===== config.mk =====
export PLATFORM = asap7
export DESIGN_NAME = lsu_align
export DESIGN_NICKNAME = d
export VERILOG_FILES = /design/src/rtl/mem_pkg.sv /design/src/rtl/lsu_align_merge.sv /design/src/rtl/lsu_align.sv
export SDC_FILE = /design/constraint.sdc
export NUM_CORES = 1
export LEC_CHECK = 0
export CAP_MARGIN = 20
export CORE_AREA = 1 1 18 18.2
export CORNER = BC
export DETAILED_ROUTE_END_ITERATION = 8
export DIE_AREA = 0 0 19 19.2
export DONT_BUFFER_PORTS = 1
export PLACE_DENSITY = 0.61
export RECOVER_POWER = 100
export SLEW_MARGIN = 0
export SYNTH_ARGS = -nofsm -noshare
export SYNTH_HDL_FRONTEND = slang
export SYNTH_SLANG_ARGS = --single-unit
export TNS_END_PERCENT = 50

===== constraint.sdc =====
# times in ps, capacitances in fF
create_clock -name clk -period 560 [get_ports clk]
set_input_delay 56 -clock clk [delete_from_list [all_inputs] [get_ports clk]]
set_output_delay 56 -clock clk [all_outputs]
set_load 2 [all_outputs]

===== src/rtl/mem_pkg.sv =====
// Shared data-memory types: access width encoding, address type and the
// load/store aligner state set, plus small size/alignment helpers.
package mem_pkg;

  typedef logic [9:0] DMemAddrT;

  typedef enum logic [1:0] {
    BYTE     = 2'd0,
    HALFWORD = 2'd1,
    WORD     = 2'd2
  } mem_width_t;

  typedef enum logic [2:0] {
    IDLE,
    ALIGNED,
    RD_LO,
    RD_HI,
    WR_BYTE,
    RESP
  } lsu_state_t;

  function automatic logic [2:0] width_bytes(input mem_width_t w);
    case (w)
      BYTE:     return 3'd1;
      HALFWORD: return 3'd2;
      default:  return 3'd4;
    endcase
  endfunction

  // An access is naturally aligned when its offset is a multiple of its size.
  function automatic logic is_aligned(input logic [1:0] off, input mem_width_t w);
    case (w)
      BYTE:     return 1'b1;
      HALFWORD: return ~off[0];
      default:  return off == 2'd0;
    endcase
  endfunction

endpackage


===== src/rtl/lsu_align_merge.sv =====
// Combines two consecutive aligned words into the bytes of one misaligned
// load, then zero- or sign-extends the result to 32 bits.
module lsu_align_merge
  import mem_pkg::*;
(
  input  logic [31:0] lo,
  input  logic [31:0] hi,
  input  logic [1:0]  off,
  input  mem_width_t  width,
  input  logic        sign_extend,
  output logic [31:0] data
);

  logic [31:0] window;

  always_comb begin
    window = 32'({hi, lo} >> {off, 3'b000});
    case (width)
      BYTE:     data = {{24{sign_extend & window[7]}}, window[7:0]};
      HALFWORD: data = {{16{sign_extend & window[15]}}, window[15:0]};
      default:  data = window;
    endcase
  end

endmodule


===== src/rtl/lsu_align.sv =====
// Load/store initiator in front of the data SRAM: aligned accesses pass
// through, misaligned loads use two word reads, misaligned stores use byte writes.
module lsu_align
  import mem_pkg::*;
#(
  parameter int ADDR_WIDTH = $bits(DMemAddrT)
) (
  input  logic                  clk,
  input  logic                  reset,
  input  logic                  req_valid,
  output logic                  req_ready,
  input  logic [ADDR_WIDTH-1:0] req_addr,
  input  mem_width_t            req_width,
  input  logic                  req_sign_extend,
  input  logic                  req_write,
  input  logic [31:0]           req_wdata,
  output logic                  rsp_valid,
  output logic [31:0]           rsp_rdata,
  output DMemAddrT              mem_addr,
  output mem_width_t            mem_width,
  output logic                  mem_sign_extend,
  output logic                  mem_write_enable,
  output logic [31:0]           mem_data_in,
  input  logic [31:0]           mem_data_out
);

  lsu_state_t            state;
  logic [ADDR_WIDTH-1:0] addr_q;
  mem_width_t            width_q;
  logic                  sign_q;
  logic                  write_q;
  logic [31:0]           wdata_q;
  logic                  split_q;
  logic [1:0]            k_q;
  logic [31:0]           lo_q;

  logic [ADDR_WIDTH-1:0] mem_addr_q;
  mem_width_t            mem_width_q;
  logic                  mem_sign_q;
  logic                  mem_we_q;
  logic [31:0]           mem_din_q;

  logic [1:0]            k_next;
  logic [31:0]           merged;

  assign k_next = k_q + 2'd1;

  lsu_align_merge u_merge (
    .lo          (lo_q),
    .hi          (mem_data_out),
    .off         (addr_q[1:0]),
    .width       (width_q),
    .sign_extend (sign_q),
    .data        (merged)
  );

  // Memory-side controls are registered on the edge entering each state so
  // they are stable for the whole cycle the SRAM samples them.
  always_ff @(posedge clk) begin
    if (reset) begin
      state       <= IDLE;
      addr_q      <= '0;
      width_q     <= WORD;
      sign_q      <= 1'b0;
      write_q     <= 1'b0;
      wdata_q     <= '0;
      split_q     <= 1'b0;
      k_q         <= '0;
      lo_q        <= '0;
      mem_addr_q  <= '0;
      mem_width_q <= WORD;
      mem_sign_q  <= 1'b0;
      mem_we_q    <= 1'b0;
      mem_din_q   <= '0;
    end else begin
      case (state)
        IDLE: begin
          if (req_valid) begin
            addr_q  <= req_addr;
            width_q <= req_width;
            sign_q  <= req_sign_extend;
            write_q <= req_write;
            wdata_q <= req_wdata;
            split_q <= ~is_aligned(req_addr[1:0], req_width);
            k_q     <= '0;
            if (is_aligned(req_addr[1:0], req_width)) begin
              state       <= ALIGNED;
              mem_addr_q  <= req_addr;
              mem_width_q <= req_width;
              mem_sign_q  <= req_sign_extend;
              mem_we_q    <= req_write;
              mem_din_q   <= req_wdata;
            end else if (!req_write) begin
              state       <= RD_LO;
              mem_addr_q  <= req_addr & ~ADDR_WIDTH'(3);
              mem_width_q <= WORD;
              mem_sign_q  <= 1'b0;
              mem_we_q    <= 1'b0;
            end else begin
              state       <= WR_BYTE;
              mem_addr_q  <= req_addr;
              mem_width_q <= BYTE;
              mem_sign_q  <= 1'b0;
              mem_we_q    <= 1'b1;
              mem_din_q   <= {24'b0, req_wdata[7:0]};
            end
          end
        end
        ALIGNED: begin
          mem_we_q <= 1'b0;
          state    <= RESP;
        end
        RD_LO: begin
          mem_addr_q <= {addr_q[ADDR_WIDTH-1:2], 2'b00} + ADDR_WIDTH'(4);
          state      <= RD_HI;
        end
        RD_HI: begin
          lo_q  <= mem_data_out;
          state <= RESP;
        end
        WR_BYTE: begin
          if ({1'b0, k_q} == width_bytes(width_q) - 3'd1) begin
            mem_we_q <= 1'b0;
            state    <= RESP;
          end else begin
            k_q        <= k_next;
            mem_addr_q <= addr_q + ADDR_WIDTH'(k_next);
            mem_din_q  <= {24'b0, wdata_q[{k_next, 3'b000} +: 8]};
          end
        end
        RESP:    state <= IDLE;
        default: state <= IDLE;
      endcase
    end
  end

  // Reset masks the outward controls immediately so an abandoned store
  // cannot write during the reset cycle itself.
  assign req_ready        = (state == IDLE) && !reset;
  assign rsp_valid        = (state == RESP) && !reset;
  assign mem_write_enable = mem_we_q && !reset;
  assign mem_addr         = reset ? '0 : DMemAddrT'(mem_addr_q);
  assign mem_width        = reset ? WORD : mem_width_q;
  assign mem_sign_extend  = mem_sign_q && !reset;
  assign mem_data_in      = reset ? '0 : mem_din_q;

  always_comb begin
    rsp_rdata = '0;
    if (state == RESP && !write_q)
      rsp_rdata = split_q ? merged : mem_data_out;
  end

endmodule


==> key figures, run 1 <==
Pwr
  – Clock Power Share: between 30 and 40%
  – Switch share: between 30% and 40%
  – Flop pwr share: between 30% and 40%
  – Peak VDD IR: around 2.9 mV
  – Pwr dens: 11060 mW/mm2
  – Comb pwr share: a little under a third
  – Internal: 0.0009210 W
  – Net switching power: 0.0004267 W
  – P_leak: 79.34 nW

Drt
  – Drt pass-1 iters: 4
  – Drt drc: 0
  – DR WL/cell: between 2 and 3 um
  – Vias per inst: roughly 8.3
  – Post-route ant nets: 0
  – WL M2: 1.100 mm
  – M3 Routed Length: approximately 1.3 mm
  – Total wire length: about 2.9 mm
  – Via count: between 8000 and 9000
  – DR WL M4: approximately 310 um
  – Initial DRC count: 350

Floorplan
  – Standard cell core area: around 290 um2
  – Site row count: 63
  – Die Y: 19.20 um
  – Die area: between 300 and 400 um2
  – Num ports: about 160
  – Initial Utilization: roughly 39%
  – Die W: ~19 um

STA
  – Worst-margin pin slew: approximately 400 ps
  – Max-slew violations: between 60 and 70
  – Final worst slack: about 94 ps
  – Final hold vios: 0
  – RSZ-0062 raised after global routing: false
  – Total negative slack: 0 ps
  – Final worst path period need: between 400 and 500 ps
  – Relative slew slack: -26.16%
  – Period utilization: 83.23%
  – Final Setup Violations: 0
  – Setup Skew: 6.055 ps
  – Hold WS: between 3 and 4 ps
  – Max Fclk: between 2 and 2.5 GHz

Yosys
  – Adder-Cell Fraction of Synth Area: less than 1%
  – Async SR Flop Fraction: 0%
  – Synth Cell Area: about 110 um2
  – Seq/Total Area, Yosys: about a third
  – Yosys warns: 1
  – Area leader, netlist: DFFHQNx1
  – Syn_nets: 1000
  – Predominant post-synthesis flop cell: DFFHQNx1
  – FF+latch count, synth: 130
  – Largest family of logic cells by synthesized area: compound AO/OA/AOI/OAI gates
  – XOR/XNOR Fraction of Synth Area: around 1.3%
  – Area contributors post-synth: DFFHQNx1, OA211x2, NAND2x1
  – Yosys cell types: between 40 and 50
  – Syn avg cell area: ~0.12 um2
  – Simple-Gate Fraction of Synth Area: between 20% and 30%
  – Synth top area share: 33.34%
  – Gate Count Post-Synth: 918
  – Compound-Gate Fraction of Synth Area: roughly a third

Critical path
  – Reg2reg end: mem_din_q[3]$_SDFFE_PP0P_
  – CP Data Required Time: about 500 ps
  – Worst Path Arrival: 410 ps
  – Worst setup EP type: output pin
  – R2r setup slk: between 100 and 150 ps
  – Worst Setup Path Type: reg2out
  – Worst setup SP type: flop
  – Worst-path fanout max: 33
  – Reg2reg path depth: 5
  – Crit. Startpoint: addr_q[0]$_SDFFE_PP0P_
  – Crit path capture: rsp_rdata[30]
  – R2r startpoint: state[2]$_SDFFE_PP0P_

Clock tree
  – Hold buffers post-CTS: 26
  – Worst skew pair latency: about 64 ps
  – Worst-path clk slew: between 10 and 15 ps
  – CTS Buffer Depth: 2
  – H-tree levels: 4
  – Clock root buffer: BUFx4
  – Setup Buffers After CTS: 0
  – Clock buffer count from CTS: 17
  – CTS tree: done
  – Post_cts resized: 0
  – Clk sinks: 130

Status
  – Status: finished with violations
  – Failing checks: capacitance limit, slew limit

Flow run
  – # Max-Cap Violations: 1

Global routing
  – Grt total ovfl: 0
  – Global Route Usage Sum: under 10%
  – Vias in the first global route: between 7000 and 8000
  – First-pass GRT wire length: about 4.2 mm
  – Largest net degree at the start of global routing: 65

Finish
  – Layout area overhead: 7.194%
  – N_diodes: 0
  – Util after Layout: 42.26%
  – Layout Nets: 994
  – Share of cells above drive strength 1: between 40% and 50%
  – Fill cells: roughly 1500

Place
  – Detailed Place HPWL: roughly 2 mm
  – IO Port Bufs: 0
  – Pre-CTS WS: around 170 ps
  – Placer congestion estimate: 0.5555

Hold path
  – HP Class: in2reg
[power groups by stage]
| stage | Combinational, W | Clock, W | Sequential (W) |
|---|---|---|---|
| final | 0.000405 | 0.000455 | 0.000487 |
| after CTS | 0.000400 | 0.000460 | 0.000488 |
| after floorplan | 0.000401 | 0 | 0.000475 |
| after global routing | 0.000424 | 0.000471 | 0.000491 |
| after detailed placement | 0.000394 | 0 | 0.000499 |
| after global placement | 0.000393 | 0 | 0.000499 |
[cell type report]
class                      count  area [um2]  share of cell area [%]
tap                          126       3.674                   3.015
inverter                      43       1.895                   1.555
clock buffer                  24       5.424                   4.450
clock inverter                 7       1.662                   1.364
sequential                   130       37.92                   31.12
multi-input combinational    659       66.81                   54.82
timing repair buffer          61       4.491                   3.685
[worst min path at each step]
stage                                           from                          to  slack, ps  cells past startpoint
after global routing                    req_wdata[9]   mem_din_q[9]$_SDFFE_PP0P_      0.002                      2
after CTS                           mem_data_out[11]       lo_q[11]$_SDFFE_PP0P_     0.0001                      1
after global placement    mem_addr_q[3]$_SDFFE_PP0P_  mem_addr_q[3]$_SDFFE_PP0P_         42                      1
after detailed placement  mem_addr_q[3]$_SDFFE_PP0P_  mem_addr_q[3]$_SDFFE_PP0P_         42                      1
after floorplan                mem_we_q$_SDFFE_PP0P_       mem_we_q$_SDFFE_PP0P_         41                      1
final                                  req_wdata[21]  mem_din_q[21]$_SDFFE_PP0P_          3                      2
[cells in the final DEF (no fill, tap or decap), drive strengths merged]
| master | instances |
|---|---|
| OA211 | 153 |
| DFFHQN | 130 |
| NAND2 | 120 |
| AO21 | 98 |
| BUF | 85 |
| OA21 | 57 |
| NOR2 | 52 |
| INV | 46 |
| OR2 | 33 |
| AND4 | 32 |
| AND2 | 25 |
| OR3 | 14 |
| AO32 | 11 |
| AND3 | 9 |
| AOI21 | 8 |
| AO221 | 8 |
| OR4 | 7 |
| OAI21 | 7 |
| XOR2 | 7 |
| AOI211 | 5 |
| CKINVDC | 4 |
| XNOR2 | 2 |
| OAI22 | 2 |
| NAND3 | 1 |
| AO33 | 1 |
| OA31 | 1 |
| OA22 | 1 |
| OR5 | 1 |
| NOR3 | 1 |
| AO22 | 1 |
| AND5 | 1 |
| FA | 1 |
[worst max-delay path, stage by stage (launching register included)]
cell and delay [ps]:
DFFHQNx1 96, INVx1 67, BUFx2 48, OA211x2 42, OR3x1 24, AND3x1 36
OA21x2 29
[cells in the mapped netlist (2+ instances only)]
cell and instances:
DFFHQNx1 130, AO32x1 11, OR2x2 33, OA211x2 153
AND3x1 7, OA21x2 57, XOR2x2 6, BUFx4f 4
OR4x1 7, NOR2x1 52, AND2x2 24, OR3x1 13
BUFx3 14, AO21x2 10, INVx1 42, AO221x1 8
NAND2x2 3, OAI22x1 2, NAND2x1 117, BUFx2 66
AOI21x1 8, OAI21x1 7, XNOR2x2 2, AND4x1 32
AO21x1 88, AOI211x1 5, BUFx6f 2
[registers in the layout, indices dropped and copies added, names as in the netlist, 2 cells and up]
register and count:
mem_width_q 2, wdata_q 32, lo_q 32, state 3, mem_din_q 32, mem_addr_q 10
addr_q 10, k_q 2, width_q 2
[logic make-up (layout without fill, tap and decap cells)]
| group | Yosys count | after routing |
|---|---|---|
| AO/OA/AOI/OAI | 353 | 353 |
| XOR/XNOR | 9 | 9 |
| flip-flops | 130 | 130 |
| buffers and inverters | 129 | 135 |
| adder cells (fa/ha/maj) | 1 | 1 |
| AND/OR/NAND/NOR | 296 | 296 |
[metal layers]
metal | track usage (%) | share of wire (%)
M7 | 0 | 0
M6 | 0 | 0
M5 | 3.182 | 4.4
M4 | 3.598 | 11
M3 | 17.51 | 46
M2 | 20.71 | 38
[metrics by stage]
stage                     cells  total power, W  area, um2
after floorplan             918       0.0008756      113.7
after global placement      963       0.0008922      111.1
after detailed placement    963       0.0008929      111.1
after CTS                  1020        0.001348      120.0
after global routing       1050        0.001386      121.9
final                      1050        0.001348      121.9
Power figures use the tool's default switching activity.
==> run 2, diff against run 1 <==
- clock period: 560 -> 459 ps (I/O delays scaled with it)
==> run 2 against run 1 <==
Net effect:
- the flow still finishes with violations (capacitance limit, slew limit)
- clock power up 18%
- register-to-register slack worse by 45 ps
- global-route usage up 0.35 points
- critical path depth down 1
- largest power group unchanged
- setup slack worse by 40 ps
- critical endpoint is now rsp_rdata[23]
- cell count up 3.7%
- count of clock-buffer cells in the layout down 5
- hold slack worse by 1.2 ps
==> key figures, run 2 (same netlist as run 1, synthesis figures left out) <==
Floorplan
  – Initial Utilization: 39.42% (unchanged)
  – Die area: 364.8 um2 (unchanged)
  – Die W: 19 um (unchanged)
  – Site row count: 63 (unchanged)
  – Num ports: 161 (unchanged)
  – Die Y: 19.20 um (unchanged)
  – Standard cell core area: 288.4 um2 (unchanged)

Critical path
  – Worst-path fanout max: 52 (+58%)
  – Worst setup EP type: output pin
  – Worst Setup Path Type: reg2out
  – Cell breakdown of the critical path: INVx1, NAND2x1, NAND3x1, AO33x2, OA21x2
  – Crit-path max cell delay: 106 ps (+9 ps)
  – Reg2reg path depth: 5 (unchanged)
  – CP Data Required Time: 413 ps (-91 ps)
  – Worst setup SP type: flop
  – Worst Path Arrival: 359 ps (-51 ps)
  – CP max stage cell: DFFHQNx2

Status
  – Failing checks: capacitance limit, slew limit
  – Status: finished with violations

Place
  – Detailed Place HPWL: 1.924 mm (-1.3%)
  – Dpl cells: 966 (+0.31%)
  – IO Port Bufs: 0 (unchanged)
  – Placer congestion estimate: 0.5501 (-0.97%)

Drt
  – M3 Routed Length: 1.322 mm (about the same)
  – Drt pass-1 iters: 4 (unchanged)
  – DR WL/cell: 2.689 um (-1.4%)
  – Total wire length: 2.928 mm (+2.2%)
  – DR WL M4: 293 um (-6.4%)
  – Post-route ant nets: 0 (unchanged)
  – Via count: 8954 (+2.7%)
  – Vias per inst: 8.222 (-1.0%)
  – Initial DRC count: 264 (-25%)
  – Drt drc: 0 (unchanged)
  – WL M2: 1.168 mm (+6.2%)

Finish
  – Util after Layout: 43.45% (+1.2 points)
  – Fin cells: 1089 (+3.7%)
  – Most common library cell in the layout ignoring fill and taps: OA211x2
  – Register Area: 37.92 um2 (unchanged)
  – Layout area overhead: 10.23%
  – Most frequent cells in the layout: OA211x2, DFFHQNx1, NAND2x1
  – N_diodes: 0 (unchanged)
  – Share of cells above drive strength 1: 43.93% (+2.3 points)
  – Fill cells: 1462 (+0.76%)
  – Layout Nets: 1032 (+3.8%)
  – Footprint of the multi-input gates: 66.81 um2 (unchanged)
  – Regs by FF count: lo_q: 32 flops, mem_din_q: 32 flops, wdata_q: 32 flops

Global routing
  – Largest net degree at the start of global routing: 65 (unchanged)
  – Global Route Usage Sum: 9.521% (+0.35 points)
  – Vias in the first global route: 7900 (+3.3%)
  – Grt total ovfl: 0 (unchanged)
  – First-pass GRT wire length: 4.396 mm (+4.1%)

Hold path
  – Hold path cells: 2 (unchanged)
  – HP Class: in2reg

Clock tree
  – CTS tree: done
  – H-tree levels: 4 (unchanged)
  – Hold buffers post-CTS: 71 (+170%)
  – Clock root buffer: BUFx4
  – Clock buffer count from CTS: 17 (unchanged)
  – Worst skew pair latency: 64 ps (about the same)
  – Post_cts resized: 0 (unchanged)
  – Setup Buffers After CTS: 0 (unchanged)
  – CTS Buffer Depth: 2 (unchanged)
  – Clk sinks: 130 (unchanged)
  – Worst-path clk slew: 15 ps (+3 ps)

Pwr
  – Comb pwr share: 31.4% (+1.3 points)
  – Net switching power: 0.0005595 W (+31%)
  – Pwr dens: 13040 mW/mm2 (+18%)
  – Switch share: 34.24% (+2.6 points)
  – Flop pwr share: 35.8% (-0.4 points)
  – P_leak: 80.87 nW (+1.9%)
  – Peak VDD IR: 4.765 mV (+63%)
  – Clock Power Share: 32.7% (-1.1 points)
  – Internal: 0.001074 W (+17%)

STA
  – Final Setup Violations: 0 (unchanged)
  – Final hold vios: 0 (unchanged)
  – Max Fclk: 2.468 GHz
  – Relative slew slack: -25.80% (+0.36 points)
  – Total negative slack: 0 ps (unchanged)
  – Worst-margin pin slew: 402.6 ps (-1.138 ps)
  – Hold WS: 2.123 ps (-1.169 ps)
  – Max-slew violations: 65 (unchanged)
  – Final worst path period need: 405.3 ps
  – Setup Skew: 5.243 ps (-0.8113 ps)
  – Period utilization: about nine tenths
  – RSZ-0062 raised after global routing: false

Flow run
  – # Max-Cap Violations: 1 (unchanged)
## run 2: changes by cell type in the layout (fill, tap and decap cells not counted), moves of 2 or more
cell       previous run  this run
BUFx3                 3         7
CKINVDCx8             0         2
BUFx24                4         2
INVx8                 0         2
BUFx2                59        92
BUFx4f                2         0
INVx5                 2         0
## run 2: path summary, 6_finish.rpt
| kind | start | endpoint | slack (ps) |
|---|---|---|---|
| setup / recovery | addr_q[1]$_SDFFE_PP0P_ | rsp_rdata[23] | 54 |
| hold / removal | req_wdata[30] | wdata_q[30]$_SDFFE_PP0P_ | 2 |
| setup reg to reg | state[2]$_SDFFE_PP0P_ | mem_din_q[24]$_SDFFE_PP0P_ | 92 |
| hold reg to reg | mem_we_q$_SDFFE_PP0P_ | mem_we_q$_SDFFE_PP0P_ | 45 |
## run 2: layout make-up
| cell class | instances | share of cell area (%) |
|---|---|---|
| multi-input cells | 659 | 53.30 |
| repair buffers | 99 | 5.840 |
| flip-flops and latches | 130 | 30.26 |
| well taps | 126 | 2.932 |
| clock inverters | 13 | 2.780 |
| inverters | 43 | 1.501 |
| clock buffers | 19 | 3.385 |
## run 2: critical path: cells and delay by family (launching register included)
family	cells	cell delay, ps
simple gates	2	47
compound gates	2	51
flops	1	106
buf+inv	1	91
## run 2: power by group through the flow
stage                     registers, W  clock network (W)  logic, W
after CTS                     0.000586           0.000539  0.000508
final                         0.000586           0.000535  0.000514
after global placement        0.000600                  0  0.000488
after detailed placement      0.000600                  0  0.000488
after floorplan               0.000579                  0  0.000489
after global routing          0.000589           0.000554  0.000537
## run 2: metal layers
metal / GRT usage (%) / share of wire (%) / up-vias
M7: 0 / 0 / -
M3: 18.02 / 45 / 562
M2: 22.02 / 40 / 4917
M1: - / - / 3362
M4: 3.363 / 10 / 113
M6: 0 / 0 / 0
M5: 3.318 / 4.9 / 0
## run 2: stage by stage
step	power (W)	instance area [um2]	setup slack, ps
2_1_floorplan	0.001068	113.7	175.9
3_3_place_gp	0.001088	111.3	154.6
3_5_place_dp	0.001088	111.3	150.1
4_1_cts	0.001633	124.2	82.10
5_1_grt	0.001680	125.3	35.61
6_report	0.001634	125.3	53.73
==> run 3, diff against run 2 <==
- CTS_BUF_LIST: not set -> BUFx2_ASAP7_75t_R BUFx4_ASAP7_75t_R BUFx8_ASAP7_75t_R
==> run 3 against run 2 <==
Net effect:
- the run still ends with capacitance limit, slew limit unresolved
- count of clock-buffer cells in the layout decreased by 2
- cell count decreased by 1.7%
- hold slack got worse by 0.28 ps
- wire length decreased by 0.61%
- final area decreased by 2.0%
- setup slack improved by 3.0 ps
- first-iteration DRC count increased by 1.5%
- core utilization decreased by 0.86 points
- total power decreased by 6.9%
==> key figures, run 3 (same netlist as run 1, synthesis figures left out) <==
Critical path
  – Worst-path fanout max: 52 (unchanged)
  – CP max stage cell: DFFHQNx2
  – Levels on crit path: 5 (unchanged)
  – Crit path capture: rsp_rdata[23]
  – Worst setup EP type: output pin
  – Reg2reg path depth: 5 (unchanged)
  – R2r setup slk: 94 ps (+2 ps)
  – Worst Setup Path Type: reg2out
  – Reg2reg end: mem_din_q[28]$_SDFFE_PP0P_
  – R2r startpoint: state[2]$_SDFFE_PP0P_
  – Worst setup SP type: flop
  – Worst Path Arrival: 356 ps (-3 ps)
  – Cell breakdown of the critical path: INVx1, NAND2x1, NAND3x1, AO33x2, OA21x2
  – CP Data Required Time: 413 ps (about the same)
  – Crit-path max cell delay: 104 ps (about the same)
  – Crit. Startpoint: addr_q[1]$_SDFFE_PP0P_
  – Delay-heaviest family, CP: flip-flops
  – Worst Path Buf+Inv: 1 (unchanged)

Pwr
  – Net switching power: 0.0005483 W (-2.0%)
  – Internal: 0.0009734 W (-9.4%)
  – Peak VDD IR: 3.197 mV (-33%)
  – Flop pwr share: 38.4% (+2.6 points)
  – P_leak: 78.56 nW (-2.9%)
  – Clock Power Share: 28.2% (-4.5 points)
  – Switch share: 36.03% (+1.8 points)
  – Pwr dens: 12390 mW/mm2 (-5.0%)
  – Comb pwr share: 33.4% (+2.0 points)

Drt
  – WL M2: 1.142 mm (-2.2%)
  – DR WL M4: 326 um (+11%)
  – Top layer in use: M5
  – Initial DRC count: 268 (+1.5%)
  – Vias per inst: 8.261 (+0.47%)
  – M3 Routed Length: 1.307 mm (-1.1%)
  – Via count: 8847 (-1.2%)
  – Drt pass-1 iters: 4 (unchanged)
  – Post-route ant nets: 0 (unchanged)
  – DR WL/cell: 2.717 um (+1.1%)
  – Total wire length: 2.910 mm (-0.61%)
  – Drt drc: 0 (unchanged)

Floorplan
  – Die area: 364.8 um2 (unchanged)
  – Num ports: 161 (unchanged)
  – Die Y: 19.20 um (unchanged)
  – Die W: 19 um (unchanged)
  – Initial Utilization: 39.42% (unchanged)
  – Site row count: 63 (unchanged)
  – Standard cell core area: 288.4 um2 (unchanged)

STA
  – Final hold vios: 0 (unchanged)
  – Max-slew violations: 65 (unchanged)
  – Worst-margin pin slew: 406.6 ps (+4.021 ps)
  – Relative slew slack: -27.06% (-1.3 points)
  – Hold WS: 1.839 ps (-0.2841 ps)
  – Setup Skew: 5.441 ps (+0.1976 ps)
  – Total negative slack: 0 ps (unchanged)
  – Final Setup Violations: 0 (unchanged)
  – RSZ-0062 raised after global routing: false
  – Period utilization: 87.64% (-0.66 points)
  – Final worst path period need: 402.2 ps (-3.016 ps)
  – Max Fclk: 2.486 GHz (+0.75%)

Clock tree
  – Clk sinks: 130 (unchanged)
  – Setup Buffers After CTS: 0 (unchanged)
  – Worst-path clk slew: 18 ps (+3 ps)
  – CTS tree: done
  – CTS Buffer Depth: 2 (unchanged)
  – Clock buffer count from CTS: 17 (unchanged)
  – Worst skew pair latency: 61 ps (-3 ps)
  – H-tree levels: 4 (unchanged)
  – Clock root buffer: BUFx4

Finish
  – Regs by FF count: lo_q: 32 flops, mem_din_q: 32 flops, wdata_q: 32 flops
  – Layout area overhead: 8.053%
  – Share of cells above drive strength 1: 42.86% (-1.1 points)
  – Most common library cell in the layout ignoring fill and taps: OA211x2
  – Fill cells: 1465 (+0.21%)
  – Layout Nets: 1014 (-1.7%)
  – Most frequent cells in the layout: OA211x2, DFFHQNx1, NAND2x1
  – N_diodes: 0 (unchanged)

Place
  – Placer congestion estimate: 0.5501 (unchanged)
  – IO Port Bufs: 0 (unchanged)
  – Detailed Place HPWL: 1.924 mm (unchanged)

Global routing
  – Grt total ovfl: 0 (unchanged)
  – First-pass GRT wire length: 4.377 mm (-0.43%)
  – Largest net degree at the start of global routing: 65 (unchanged)
  – Global Route Usage Sum: 9.498% (-0.023 points)
  – Vias in the first global route: 7849 (-0.65%)

Hold path
  – HP Class: in2reg
  – Hold path cells: 3 (+1)

Status
  – Status: finished with violations
  – Failing checks: capacitance limit, slew limit

Flow run
  – # Max-Cap Violations: 1 (unchanged)
run 3: changes by cell type in the layout (fill, tap and decap cells not counted):
| cell | before | now |
|---|---|---|
| INVx4 | 0 | 2 |
| BUFx2 | 92 | 74 |
| BUFx8 | 0 | 16 |
| BUFx24 | 2 | 0 |
| BUFx10 | 16 | 0 |
run 3: per-layer routing:
layer | up-vias | global-route usage, %
M1 | 3327 | -
M2 | 4822 | 21.89
M3 | 602 | 17.97
M4 | 96 | 3.769
M5 | 0 | 2.968
M6 | 0 | 0
M7 | - | 0
run 3: cell type report:
| type | count | area, um2 | share of cell area, % |
|---|---|---|---|
| clock buffer | 17 | 2.901 | 2.362 |
| clock inverter | 15 | 3.660 | 2.979 |
| inverter | 43 | 1.881 | 1.531 |
| multi-input combinational | 659 | 66.81 | 54.38 |
| sequential | 130 | 37.92 | 30.87 |
| tap | 126 | 3.674 | 2.991 |
| timing repair buffer | 81 | 6.007 | 4.890 |
run 3: worst min-delay path by stage:
stage / end / start / slack (ps)
after CTS: width_q[1]$_SDFFE_PP1P_ / req_valid / 0.1
after floorplan: mem_we_q$_SDFFE_PP0P_ / mem_we_q$_SDFFE_PP0P_ / 41
after global placement: mem_addr_q[3]$_SDFFE_PP0P_ / mem_addr_q[3]$_SDFFE_PP0P_ / 42
after detailed placement: mem_addr_q[3]$_SDFFE_PP0P_ / mem_addr_q[3]$_SDFFE_PP0P_ / 42
final: mem_addr_q[3]$_SDFFE_PP0P_ / req_addr[3] / 2
after global routing: wdata_q[17]$_SDFFE_PP0P_ / req_wdata[17] / -0.8
run 3: worst min-delay path, stage by stage:
cell and delay [ps]:
AO32x1 12, AOI211x1 8, AOI211x1 8
run 3: stage by stage:
step	cells	setup WS (ps)	util (%)	instance area, um2	total power, W
after floorplan	918	175.9	-	113.7	0.001068
final	1071	56.75	42.59	122.9	0.001522
after CTS	1064	85.03	42.54	122.7	0.001524
after global routing	1071	37.76	42.59	122.9	0.001567
after detailed placement	966	150.1	38.60	111.3	0.001088
after global placement	966	154.6	38.60	111.3	0.001088
run 3: power groups by stage:
stage | Sequential [W] | Combinational, W | Clock [W]
floorplan | 0.000579 | 0.000489 | 0
global placement | 0.000600 | 0.000488 | 0
detailed placement | 0.000600 | 0.000488 | 0
finish | 0.000585 | 0.000509 | 0.000428
CTS | 0.000585 | 0.000505 | 0.000433
global route | 0.000588 | 0.000532 | 0.000447
run 3: repair_timing:
item                      4_1_cts  5_1_grt
hold endpoints to repair       90        8
resized for setup               0        0
hold buffers                   66        7
